**src/rtl/uart_pkg.sv**
```systemverilog
// Shared types and constants for the UART transmit path.
// Parity modes, transmit FSM states and the minimum divisor.
package uart_pkg;

  typedef enum logic [1:0] {
    NONE     = 2'b00,
    EVEN     = 2'b01,
    ODD      = 2'b10,
    NONE_ALT = 2'b11
  } parity_e;

  typedef enum logic [2:0] {
    IDLE,
    START,
    DATA,
    PARITY,
    STOP
  } tx_state_e;

  localparam int MIN_DIV = 2;

endpackage

```
**src/rtl/uart_tx_frame_fifo.sv**
```systemverilog
// Synchronous FIFO with occupancy count.
// Overflowing pushes and underflowing pops are dropped.
module sync_fifo #(
  parameter int WIDTH = 8,
  parameter int DEPTH = 16
) (
  input  logic                   clock,
  input  logic                   reset,
  input  logic                   push,
  input  logic [WIDTH-1:0]       push_data,
  input  logic                   pop,
  output logic [WIDTH-1:0]       pop_data,
  output logic                   full,
  output logic                   empty,
  output logic [$clog2(DEPTH):0] count
);

  localparam int AW = $clog2(DEPTH);
  localparam int CW = AW + 1;

  logic [WIDTH-1:0] mem [DEPTH];
  logic [AW-1:0]    wr_ptr;
  logic [AW-1:0]    rd_ptr;
  logic             do_push;
  logic             do_pop;

  assign full     = (count == CW'(DEPTH));
  assign empty    = (count == '0);
  assign do_push  = push && !full;
  assign do_pop   = pop && !empty;
  assign pop_data = mem[rd_ptr];

  // Pointers and count; both ends may move on the same edge.
  always_ff @(posedge clock) begin
    if (reset) begin
      wr_ptr <= '0;
      rd_ptr <= '0;
      count  <= '0;
    end else begin
      if (do_push) wr_ptr <= wr_ptr + AW'(1);
      if (do_pop)  rd_ptr <= rd_ptr + AW'(1);
      unique case ({do_push, do_pop})
        2'b10:   count <= count + CW'(1);
        2'b01:   count <= count - CW'(1);
        default: count <= count;
      endcase
    end
  end

  // Storage write port.
  always_ff @(posedge clock) begin
    if (do_push) mem[wr_ptr] <= push_data;
  end

endmodule

```
**src/rtl/uart_tx_frame.sv**
```systemverilog
// Buffered UART transmitter: FIFO, runtime divisor, parity, 1/2 stop.
// Frames are sent back-to-back while the FIFO holds data.
module uart_tx_frame
  import uart_pkg::*;
#(
  parameter int DATA_BITS  = 8,
  parameter int FIFO_DEPTH = 16,
  parameter int DIV_WIDTH  = 16
) (
  input  logic                        clock,
  input  logic                        reset,
  input  logic [DIV_WIDTH-1:0]        cfg_div,
  input  logic [1:0]                  cfg_parity,
  input  logic                        cfg_stop2,
  input  logic                        in_valid,
  input  logic [DATA_BITS-1:0]        in_data,
  output logic                        in_ready,
  output logic [$clog2(FIFO_DEPTH):0] fifo_count,
  output logic                        tx_busy,
  output logic                        txd
);

  localparam int BW = $clog2(DATA_BITS + 1);

  tx_state_e            state_q, state_d;
  logic [DIV_WIDTH-1:0] cnt_q, cnt_d;
  logic [DIV_WIDTH-1:0] div_q, div_d;
  logic [DIV_WIDTH-1:0] div_eff;
  logic [BW-1:0]        bit_q, bit_d;
  logic [DATA_BITS-1:0] sh_q, sh_d;
  logic                 par_q, par_d;
  logic                 pen_q, pen_d;
  logic                 stop2_q, stop2_d;
  logic                 stopn_q, stopn_d;
  logic                 line;
  logic                 tick;
  logic                 load;
  logic                 pop;
  logic                 full;
  logic                 empty;
  logic [DATA_BITS-1:0] pop_data;
  parity_e              par_cfg;

  assign par_cfg  = parity_e'(cfg_parity);
  assign tick     = (cnt_q == '0);
  assign in_ready = !reset && !full;
  assign div_eff  = (cfg_div < DIV_WIDTH'(MIN_DIV))
                  ? DIV_WIDTH'(MIN_DIV) : cfg_div;

  sync_fifo #(
    .WIDTH (DATA_BITS),
    .DEPTH (FIFO_DEPTH)
  ) u_fifo (
    .clock     (clock),
    .reset     (reset),
    .push      (in_valid),
    .push_data (in_data),
    .pop       (pop),
    .pop_data  (pop_data),
    .full      (full),
    .empty     (empty),
    .count     (fifo_count)
  );

  // Next-state, bit timing and line level for the current state.
  always_comb begin
    state_d = state_q;
    cnt_d   = cnt_q;
    div_d   = div_q;
    bit_d   = bit_q;
    sh_d    = sh_q;
    par_d   = par_q;
    pen_d   = pen_q;
    stop2_d = stop2_q;
    stopn_d = stopn_q;
    line    = 1'b1;
    load    = 1'b0;
    pop     = 1'b0;
    if (state_q != IDLE) begin
      cnt_d = tick ? div_q - DIV_WIDTH'(1)
                   : cnt_q - DIV_WIDTH'(1);
    end
    unique case (state_q)
      IDLE: begin
        load = !empty;
      end
      START: begin
        line = 1'b0;
        if (tick) state_d = DATA;
      end
      DATA: begin
        line = sh_q[0];
        if (tick) begin
          sh_d  = sh_q >> 1;
          par_d = par_q ^ sh_q[0];
          bit_d = bit_q + BW'(1);
          if (bit_q == BW'(DATA_BITS - 1)) begin
            state_d = pen_q ? PARITY : STOP;
          end
        end
      end
      PARITY: begin
        line = par_q;
        if (tick) state_d = STOP;
      end
      STOP: begin
        line = 1'b1;
        if (tick) begin
          if (stop2_q && !stopn_q) begin
            stopn_d = 1'b1;
          end else begin
            state_d = IDLE;
            load    = !empty;
          end
        end
      end
      default: state_d = IDLE;
    endcase
    if (load) begin
      pop     = 1'b1;
      state_d = START;
      cnt_d   = div_eff - DIV_WIDTH'(1);
      div_d   = div_eff;
      bit_d   = '0;
      sh_d    = pop_data;
      par_d   = (par_cfg == ODD);
      pen_d   = (par_cfg == EVEN) || (par_cfg == ODD);
      stop2_d = cfg_stop2;
      stopn_d = 1'b0;
    end
  end

  // Frame state and registered line outputs.
  always_ff @(posedge clock) begin
    if (reset) begin
      state_q <= IDLE;
      cnt_q   <= '0;
      div_q   <= DIV_WIDTH'(MIN_DIV);
      bit_q   <= '0;
      sh_q    <= '0;
      par_q   <= 1'b0;
      pen_q   <= 1'b0;
      stop2_q <= 1'b0;
      stopn_q <= 1'b0;
      txd     <= 1'b1;
      tx_busy <= 1'b0;
    end else begin
      state_q <= state_d;
      cnt_q   <= cnt_d;
      div_q   <= div_d;
      bit_q   <= bit_d;
      sh_q    <= sh_d;
      par_q   <= par_d;
      pen_q   <= pen_d;
      stop2_q <= stop2_d;
      stopn_q <= stopn_d;
      txd     <= line;
      tx_busy <= (state_q != IDLE);
    end
  end

endmodule

```
**config.mk**
```make
export PLATFORM = asap7
export DESIGN_NAME = uart_tx_frame
export DESIGN_NICKNAME = d
export VERILOG_FILES = /design/src/rtl/uart_pkg.sv /design/src/rtl/uart_tx_frame_fifo.sv /design/src/rtl/uart_tx_frame.sv
export SDC_FILE = /design/constraint.sdc
export NUM_CORES = 1
export LEC_CHECK = 0
export BUFFER_PORTS_ARGS = -buffer_cell BUFx2_ASAP7_75t_R
export CORE_ASPECT_RATIO = 1.2
export CORE_MARGIN = 2
export CORE_UTILIZATION = 45
export CORNER = BC
export DETAILED_ROUTE_END_ITERATION = 8
export PLACE_DENSITY = 0.68
export SLEW_MARGIN = 15
export SYNTH_ARGS = -nofsm -noshare
export SYNTH_HDL_FRONTEND = slang
export SYNTH_SLANG_ARGS = --single-unit
```
**constraint.sdc**
```tcl
# times in ps, capacitances in fF
create_clock -name clock -period 380 [get_ports clock]
set_input_delay 38 -clock clock [delete_from_list [all_inputs] [get_ports clock]]
set_output_delay 38 -clock clock [all_outputs]
set_load 2 [all_outputs]
```
==> results.md, run 1 <==
Worst setup path:
- The worst-path cell with the longest stage delay is DFFHQNx1.
- Data on the critical path is required at its endpoint by 442 ps.
- The type of element capturing the critical path is a register.
- The critical path goes through AND4x1 -> AND4x1 -> AOI21x1 -> BUFx6f -> OA211x2 -> NOR2x1 -> NOR2x1 -> AO32x1 -> OA211x2.
- On the worst path, the slowest cell contributes a delay of 52 ps.
- The worst setup path is of the reg2reg kind.
- Data arrives at the worst endpoint at 406 ps.
- Of all nets on the critical path, the largest fanout is 36.
- The startpoint kind of the worst setup timing path is a register.

Power:
- The total power divided by cell area is 23230 mW/mm2.
- The standby leakage power is 0.09492 uW.
- IR analysis of the VDD net gives a maximum drop of 12350 uV.

Floorplanning:
- The I/O pin total is 38.
- The area of the core is 317.0 um2.
- The site row count is 72.
- Once the floorplan was initialized, standard cells occupied 45.61% of the core.
- The die is 20.36 um wide.
- The die covers 481.3 um2.
- The height of the die is 23.64 um.

STA:
- The number of failing setup endpoints in the final timing report is 0.
- For the finished layout, the period the worst path requires is 344.7 ps.
- The worst-case headroom to the max-slew limit is 29.13%.
- The clock arrives with 6.387 ps of skew.
- After layout, the worst path uses 90.72% of the clock period.
- For this run, the top clock speed supported by timing is 2901 MHz.
- The number of pins exceeding their max-slew limit in the final report came to 0.
- The transition time at the pin with the least slew margin is 226.8 ps.
- The number of endpoints with negative hold slack in the final report is 0.
- For the final routed database, the setup TNS stands at 0 ps.
- Setup repair after global routing left no endpoint under its margin.

GRT:
- The aggregate global-route resource usage is 6.922%.
- The first global-routing pass estimated 4334 um of wire.
- The via count of the first global-routing pass is 8412.
- Entering global routing, the biggest net connects 84 pins.
- After global routing the overflow that remains totals 0.

Min path:
- The min-delay analysis places its worst path in the category in2reg.

Synthesis:
- The fraction of the yosys area taken by sequential cells is 39.93%.
- Counting flops with an async set or reset pin after synthesis yields a share of 0%.
- The post-synthesis cell type with the largest combined area is DFFHQNx1.
- The count of unique library cells instantiated by Yosys is 40.
- The net count of the mapped netlist is 1188.
- For this run, the number of Yosys warnings is 1.
- The register bit count reported by yosys is 198.
- In the post-synthesis netlist, the biggest area contributors are DFFHQNx1 (40%), AO21x1 (9.6%), NOR2x1 (8.8%).
- Of the post-synthesis cell area, the dominant cell type holds 39.93%.
- The most common cell in the synthesized netlist is DFFHQNx1.
- Synthesis handed over a netlist of 1156 instances.
- The average cell area after synthesis is 0.1251 um2.
- The cell area after synthesis is 144.6 um2.
- For this run, the leading register cell type out of synthesis is DFFHQNx1.
- Counting instances in the post-synthesis netlist gives the leading cell types as DFFHQNx1 (198), AO21x1 (158), NOR2x1 (145).

Clock tree:
- Clock-pin slew was measured on the worst setup and hold paths at 15 ps.
- The worst-skew pair later-pin latency is 67 ps.
- In this run, CTS created clock tree buffers numbering 17.
- The deepest clock path buffer count is 2.
- The post-CTS setup buffer count is 0.
- The clock drives 198 sinks.
- The H-tree was split into 4 levels.
- The TritonCTS clock tree is done.
- The clock root buffer is BUFx4.

Detailed routing:
- The routed layout has 9497 vias.
- The antenna violation net count after detailed routing is 0.
- The average detailed-routed wire length per instance is 2.133 um.
- The first routing iteration left 208 violations.
- The per-cell via count in the routed design is 7.289.
- In the routed design, unresolved DRC markers number 0.
- Summed over all layers, the routed wires come to 2779 um.
- The number of iterations in the first detailed-routing pass is 3.

Flow run:
- The max-cap check violation count is 0.

Place:
- The total instance count after detailed placement is 1258.
- The number of buffers inserted by port buffering is 37.
- Once detailed placement completed, the half-perimeter wirelength came to 1829 um.
- The global placement routability congestion is 0.5541.

Cells and area:
- Once layout is complete, the cells apart from fillers number 1303.
- The layout net count is 1178.
- The fraction of layout cells with a size suffix above 1 is 24.33%.
- The repair_antennas step left the layout with diodes totalling 0.
- The synthesis-to-finish area growth is 5.536%.

Status:
- The flow ran to the end, and the final reports show no timing, DRC or antenna violations.
-- flip-flops by register name, indices dropped and copies added (netlist names), 3 cells and up, named ones only --
signal,count
u_fifo.mem,128
sh_q,8
bit_q,4
div_q,16
u_fifo.count,5
cnt_q,16
state_q,3
u_fifo.wr_ptr,4
u_fifo.rd_ptr,4
-- area by class of cell --
class | instances | area [um2]
fill | 1593 | 164.4
multi-input combinational | 770 | 75.90
sequential | 198 | 57.75
inverter | 102 | 4.476
timing repair buffer | 57 | 4.374
tap | 144 | 4.199
clock buffer | 21 | 4.068
clock inverter | 11 | 1.837
-- layer usage --
layer	vias up	share of wire [%]	track usage [%]	wire length, um
M7	-	0	0	0
M4	39	6.0	1.420	166
M3	328	52	14.82	1448
M6	0	0	0	0
M5	0	1.9	1.468	52
M1	3873	-	-	-
M2	5257	40	15.64	1112
-- through the flow --
stage / util [%] / total power, uW / hold slack, ps / worst slack, ps / cell area (um2)
CTS: 48.14 / 3548 / 1.551 / 45.32 / 152.6
global route: 48.14 / 3650 / 1.373 / 29.45 / 152.6
finish: 48.14 / 3545 / 3.415 / 35.28 / 152.6
global placement: 45.98 / 2908 / 40.00 / 47.35 / 145.8
detailed placement: 45.98 / 2912 / 39.80 / 42.16 / 145.8
floorplan: - / 2774 / 38.30 / 67.59 / 144.6
-- repair_timing --
item / CTS / global route
endpoints found under the hold margin: 12 / 0
hold buffers: 13 / 0
setup endpoints to repair: 0 / 0
resized for setup: 0 / 0
-- power by group --
| part | total, uW | switching [uW] | internal, uW |
|---|---|---|---|
| Clock | 649 | 327 | 322 |
| Combinational | 1600 | 783 | 812 |
| Sequential | 1300 | 166 | 1130 |
| Total | 3540 | 1280 | 2270 |
-- path summary, 6_finish.rpt --
kind                                   from   endpoint  slack [ps]  depth (start not counted)
worst min register to register    div_q[13]  div_q[13]          40                          1
worst max register to register     cnt_q[1]  cnt_q[14]          35                          9
worst min-delay path            cfg_div[13]  div_q[13]           3                          4
worst max-delay path               cnt_q[1]  cnt_q[14]          35                          9
-- kinds of logic after synthesis --
family	count (synthesis)	synth area share, %
compound gates	324	23.39
simple gates	425	26.69
flops	198	39.93
fa+ha+maj	2	0.2823
xor+xnor	19	2.127
buf+inv	188	7.582
-- worst max-delay path: cells and delay by family, from the launching register on --
kind,cells,cell delay [ps]
AO/OA/AOI/OAI,4,125
AND/OR/NAND/NOR,4,116
flip-flops,1,52
buffers and inverters,1,33
-- cells in the final DEF, fill, tap and decap left out, types with 36 or more instances in the layout --
cell type / Yosys / final
AO21x1: 158 / 158
NOR2x1: 145 / 145
DFFHQNx1: 198 / 197
NAND2x1: 88 / 88
OA21x2: 36 / 36
BUFx2: 81 / 50
AND3x1: 46 / 46
OA211x2: 76 / 76
AND2x2: 41 / 41
OR3x1: 51 / 51
INVx1: 101 / 101
Power figures use the tool's default switching activity.
==> run 2, diff against run 1 <==
--- a/config.mk
+++ b/config.mk
@@ -12,5 +12,5 @@
 export CORNER = BC
 export DETAILED_ROUTE_END_ITERATION = 8
-export PLACE_DENSITY = 0.68
+export PLACE_DENSITY = 0.71
 export SLEW_MARGIN = 15
 export SYNTH_ARGS = -nofsm -noshare
==> constraint.sdc (replaced) <==
# times in ps, capacitances in fF
create_clock -name clock -period 290 [get_ports clock]
set_input_delay 58 -clock clock [delete_from_list [all_inputs] [get_ports clock]]
set_output_delay 58 -clock clock [all_outputs]
set_load 2 [all_outputs]
==> results.md, run 2 (synthesized netlist as in run 1, its figures left out) <==
Floorplanning:
- The site row count is 72.
- The horizontal extent of the die is 20.36 um.
- During I/O placement, the number of pins put on the boundary was 38.
- The die covers 481.3 um2.
- The die is 23.64 um tall.
- The region available for standard cell placement spans 317.0 um2.
- For this configuration, the core starts out at a cell density of 45.61%.

Cells and area:
- The largest registers in the layout are u_fifo.mem (128), cnt_q (16), div_q (16).
- The fraction of layout cells with a size suffix above 1 is 26.68%.
- In the layout the commonest cells are DFFHQNx1 (195), AO21x1 (157), NOR2x1 (145), INVx1 (101), NAND2x1 (88).
- The count of inserted antenna diode cells is 0.
- The register with the most flip-flops in the layout has 128 of them.
- Compared with the post-synthesis result, the final layout area differs by 7.673%.
- The commonest non-fill, non-tap cell in the layout is DFFHQNx1.
- The layout net count is 1211.
- The fill cell instance count of the final layout is 1594.
- Ranked by flip-flop count, first place goes to u_fifo.mem.

Clock tree:
- The clock buffer count from CTS is 17.
- CTS saw 198 sinks.
- The cell sitting at the root of the clock tree is a BUFx4.
- The worst-skew pair later-pin latency is 69 ps.
- The clock passes through at most 2 buffers.
- The TritonCTS clock tree is done.
- The depth of the CTS H-tree is 4.
- The hold buffer count at CTS is 0.
- After clock tree synthesis, the clock-pin slew on the worst setup and hold paths is 16 ps.

Place:
- The placed wire-length estimate after detailed placement is 1903 um.
- The global placement routability congestion is 0.5647.
- The number of buffers inserted by port buffering is 37.

Worst setup path:
- The number of buffers and inverters on the critical path is 1.
- The highest net fanout along the worst path is 26.
- In this run the critical register-to-register path is launched from cnt_q[11].
- STA classifies the critical path startpoint as a register.
- The arrival time of the worst setup path is 341 ps.
- The worst-path cell with the longest stage delay is DFFHQNx1.
- The critical path class is reg2reg.
- The type of element capturing the critical path is a register.
- The endpoint of the worst-slack reg-to-reg timing path is cnt_q[7].
- The largest incremental delay on the critical path is 44 ps.
- For the worst setup path, the data required time is 341 ps.
- The reg2reg setup slack is -0.3 ps.
- The family with the most delay on the worst path is simple AND/OR/NAND/NOR gates.
- The length in cells of the worst reg-to-reg path is 9.
- The signal on the critical path passes through AND4x1 -> AND4x1 -> AOI21x1 -> BUFx6f -> NOR2x1 -> AOI21x1 -> OR4x1 -> AND2x2 -> AOI221x1.

Min path:
- Along the worst hold path, the cell count comes to 3.
- The worst min-delay path endpoint is div_q[12].
- The worst hold path begins at cfg_div[12].
- The min-delay analysis places its worst path in the category in2reg.

Detailed routing:
- The M2 routed wirelength after detailed routing is 1086 um.
- The per-cell via count in the routed design is 7.304.
- Detailed routing placed a total of 1457 um of wire on M3.
- After detailed routing, the average wire length per cell comes to 2.102 um.
- The detailed router placed 9758 vias in this run.
- For this run, design rule violations remaining after detail routing come to 0.
- The number of iterations in the first detailed-routing pass is 4.
- Summed over all layers, the routed wires come to 2808 um.
- After detailed routing, the M4 layer carries 195 um of wire.
- The antenna violation net count after detailed routing is 0.
- The violation count after the first detailed-routing iteration is 207.

STA:
- Headroom to the max-slew limit came out at 65.01%.
- The achievable clock frequency is 3445 MHz.
- The transition time at the pin with the least slew margin is 112.0 ps.
- The clock arrives with 7.634 ps of skew.
- The number of endpoints with negative hold slack in the final report came to 0.
- In the post-route analysis, the smallest setup slack over all paths is -0.2764 ps.
- Dividing the final minimum period by the clock period gives 100.1%.
- The sum of negative setup slack is -0.2764 ps.
- The number of pins exceeding their max-slew limit in the final report is 0.
- The post-layout minimum cycle time is 290.3 ps.
- The number of failing setup endpoints in the final timing report is 1.

Flow run:
- The tool flagged a number of max-cap violations equal to 0.

Power:
- The switching power is 1728 uW.
- The clock network fraction of total power is 17.3%.
- The portion of total power attributed to sequential cells is 35.2%.
- The standby leakage power is 0.09899 uW.
- Power spread over the standard cell area amounts to 30580 mW/mm2.
- The post-layout total power is 4762 uW.
- Net switching is 36.30% of the power.
- The portion of total power attributed to combinational logic is 47.6%.
- The internal portion of the total power is 3033 uW.
- The largest voltage drop on the vdd net is 17680 uV.

GRT:
- The via count of the first global-routing pass is 8755.
- The aggregate global-route resource usage is 6.969%.
- The first global-routing pass estimated 4352 um of wire.
- Summed over all layers, the global routing overflow is 0.
- The maximum number of pins on one net before global-route repair is 59.

Status:
- The checks that failed: setup timing.
- The flow ran to the end, but the final reports show violations.
==> run 2: how the worst max path moves through the flow <==
stage / start / to / slack (ps) / depth (start not counted)
finish: cnt_q[11] / cnt_q[7] / -0.3 / 9
detailed placement: u_fifo.count[2] / cnt_q[13] / -3 / 9
CTS: u_fifo.count[2] / cnt_q[11] / 0.1 / 9
floorplan: cnt_q[1] / u_fifo.count[3] / -19 / 13
global route: cnt_q[11] / u_fifo.count[3] / -0.7 / 11
global placement: u_fifo.count[2] / cnt_q[13] / -0.5 / 9
==> run 2: stage by stage <==
step	hold slack (ps)	cells	util (%)	setup WS (ps)	instance area (um2)
after CTS	8.576	1332	48.98	0.1487	155.3
final	10.02	1336	49.11	-0.2764	155.7
after detailed placement	39.58	1300	47.18	-3.115	149.6
after floorplan	38.30	1156	-	-19.50	144.6
after global routing	9.304	1336	49.11	-0.7316	155.7
after global placement	39.86	1300	47.18	-0.4870	149.6
==> run 2: power groups by stage <==
stage | logic [uW] | registers (uW) | clock network [uW]
6_report | 2270 | 1670 | 823
5_1_grt | 2350 | 1690 | 858
4_1_cts | 2240 | 1680 | 829
3_5_place_dp | 2230 | 1710 | 0
3_3_place_gp | 2220 | 1710 | 0
2_1_floorplan | 1930 | 1700 | 0
==> run 2: per-layer routing <==
metal,GRT usage [%],up-vias,share of wire [%]
M4,1.428,65,6.9
M6,0,0,0
M2,15.41,5320,39
M1,-,3942,-
M7,0,-,0
M5,1.599,0,2.5
M3,15.10,431,52
==> run 2: worst min-delay path: cells and delay by family <==
family,cells,cell delay (ps)
buffers and inverters,1,12
AO/OA/AOI/OAI,1,8
AND/OR/NAND/NOR,1,9
==> run 2: what timing repair did <==
action,in CTS,in global routing
resized for setup,0,3
setup endpoints to repair,1,6
setup buffers,0,4
pin swaps,3,9
==> run 2: final cells by class <==
cell class	count	area (um2)	share of cell area, %
clock buffer	18	3.441	2.210
clock inverter	14	2.260	1.451
inverter	102	4.476	2.875
multi-input combinational	770	75.92	48.76
sequential	198	57.78	37.11
tap	144	4.199	2.697
timing repair buffer	90	7.625	4.897
==> run 3, diff against run 2 <==
Settings changed: PLACE_DENSITY 0.71 to 0.68.
Clock period 290 ps to 330 ps, I/O delays scaled along.
==> results.md, run 3 (synthesized netlist as in run 1, its figures left out) <==
Status:
- The flow ran to the end, and the final reports show no timing, DRC or antenna violations.

Clock tree:
- Buffers added to address setup during post-CTS repair amount to 0.
- After clock tree synthesis, the repair step resized 0 gates.
- Clock tree synthesis selected as its root buffer the cell BUFx4.
- Hold repair after CTS inserted 0 buffers.
- The TritonCTS clock tree is done.
- No sink is reached through more buffers than the 2 on the longest clock path.
- Buffers inserted during clock tree synthesis total 17.
- The depth of the CTS H-tree is 4.
- Clock-pin slew was measured on the worst setup and hold paths at 15 ps.
- Clock latency on the worst-skew pair, taken at its later pin, is 67 ps.
- Counting every sink on the clock net gives 198.

Detailed routing:
- The sum of M4 wire segment lengths after detailed routing is 204 um.
- Wires add up to 2827 um.
- The antenna violation net count after detailed routing is 0.
- Summed over all nets, wire length on M3 after detailed routing comes to 1471 um.
- After detailed routing, the average wire length per cell comes to 2.165 um.
- In this run, the number of DRC markers left after iteration 0 of detailed routing was 207.
- The top layer used by detailed routing is M5.
- The routed layout has 9583 vias.
- The first detailed-routing pass took 4 iterations.
- For this run, design rule violations remaining after detail routing come to 0.
- For this block, wires on M2 add up to 1104 um.
- The per-cell via count in the routed design is 7.338.

Cells and area:
- The flip-flop count of the largest register after layout is 128.
- The summed area of non-filler cells in the final layout is 153.9 um2.
- The count of inserted antenna diode cells is 0.
- Relative to the synthesized area, the layout overhead comes to 6.423%.
- Leaving out fill and tap cells, the most frequent cells in the layout are DFFHQNx1 (197), AO21x1 (158), NOR2x1 (145), INVx1 (101), NAND2x1 (88).
- The fraction of layout cells with a size suffix above 1 is 24.53%.
- The commonest non-fill, non-tap cell in the layout is DFFHQNx1.
- After filler insertion, the fill cell instance count of the layout stands at 1650.
- The register with the most flip-flops is u_fifo.mem.
- The largest registers in the layout are u_fifo.mem (128), cnt_q (16), div_q (16).
- The layout net count is 1181.

Floorplanning:
- The die footprint is 481.3 um2.
- The die is 20.36 um wide.
- The height of the die is 23.64 um.
- The initial utilization of the core area, before any placement, comes to 45.61%.
- The core region is 317.0 um2.
- 38 I/O pins were placed.
- After floorplanning, the core was divided into 72 placement rows.

Worst setup path:
- Data on the critical path is required at its endpoint by 387 ps.
- The highest net fanout along the worst path is 7.
- For the worst setup path, the data arrival time is 377 ps.
- The critical path class is reg2reg.
- The worst setup path is launched from a register.
- The type of element capturing the critical path is a register.

GRT:
- Global routing used 7.102% of the available tracks across all layers.
- The global-route congestion overflow total is 0.
- The via count of the first global-routing pass was 8557.
- The maximum number of pins on one net before global-route repair is 59.
- The first global-routing pass estimated 4412 um of wire.

STA:
- The number of endpoints with negative hold slack in the final report is 0.
- The final critical path takes up 96.97% of the cycle.
- The post-layout minimum cycle time is 320.0 ps.
- The worst pin sits at a relative slew slack of 56.29%.
- The number of pins exceeding their max-slew limit in the final report came to 0.
- For this run, the top clock speed supported by timing is 3125 MHz.
- The sum of negative setup slack is 0 ps.
- In the post-route analysis, the smallest setup slack over all paths is 9.992 ps.
- The worst setup skew after layout is 6.276 ps.
- Setup violations remaining at the end of the flow were counted as 0.
- For the pin with the worst max-slew slack, the measured transition is 139.9 ps.
- Setup repair after global routing left no endpoint under its margin.

Min path:
- In this run the worst hold path is classified as in2reg.

Power:
- Summed over all cells, the static leakage comes to 0.09666 uW.
- The largest voltage drop on the vdd net is 12660 uV.
- The post-layout total power is 4148 uW.
- Power spread over the standard cell area amounts to 26950 mW/mm2.

Place:
- At the end of routability-driven placement, the weighted congestion stood at 0.5636.
- The minimum setup slack after placement is 10.29 ps.
- The placed instances occupy a cell area of 147.3 um2.
- Input and output buffers added on the ports amount to 37.
- The placed wire-length estimate after detailed placement is 1910 um.

Flow run:
- Across the run, the number of max-cap violations was 0.
==> run 3: cell types whose count changed in the layout (fill, tap and decap cells not counted), sizes merged <==
cell     previous run  this run
CKINVDC             3         5
BUF               108        80
INV               113       109
==> run 3: routing by layer <==
metal  GRT usage, %  vias to the layer above
M5            1.312                        0
M4            1.948                       40
M1                -                     3879
M3            15.32                      404
M6                0                        0
M7                0                        -
M2            15.64                     5260
==> run 3: final cells by class <==
cell class / count / area, um2 / share of cell area (%)
multi-input combinational: 770 / 75.90 / 49.32
sequential: 198 / 57.75 / 37.53
timing repair buffer: 60 / 4.943 / 3.212
inverter: 102 / 4.476 / 2.909
tap: 144 / 4.199 / 2.729
clock buffer: 20 / 4.155 / 2.700
clock inverter: 12 / 2.464 / 1.601
==> run 3: metrics by stage <==
step,instances,hold slack (ps),util (%)
3_3_place_gp,1274,39.75,46.45
2_1_floorplan,1156,38.30,-
6_report,1306,17.99,48.54
3_5_place_dp,1274,39.62,46.45
4_1_cts,1306,14.75,48.54
5_1_grt,1306,15.98,48.54
==> run 3: power breakdown <==
| group | leakage, uW | switching [uW] | internal [uW] |
|---|---|---|---|
| logic | 0.0631 | 928 | 957 |
| registers | 0.0284 | 177 | 1310 |
| clock network | 0.00524 | 389 | 390 |
| total | 0.0967 | 1490 | 2650 |
==> run 3: final timing paths <==
kind,startpoint,to,slack (ps),cells after the start
min,cfg_div[7],div_q[7],18,3
max,cnt_q[13],u_fifo.count[3],10,11
max reg2reg,cnt_q[13],u_fifo.count[3],10,11
min reg2reg,div_q[11],div_q[11],40,1
==> run 3: critical path, stage by stage (launching register included) <==
cell	delay (ps)
DFFHQNx1	46
AND4x1	34
AND4x1	42
AO21x1	36
NAND2x2	13
INVx2	10
FAx1	24
FAx1	31
AND3x1	23
AO21x1	13
XNOR2x2	21
AND2x2	14
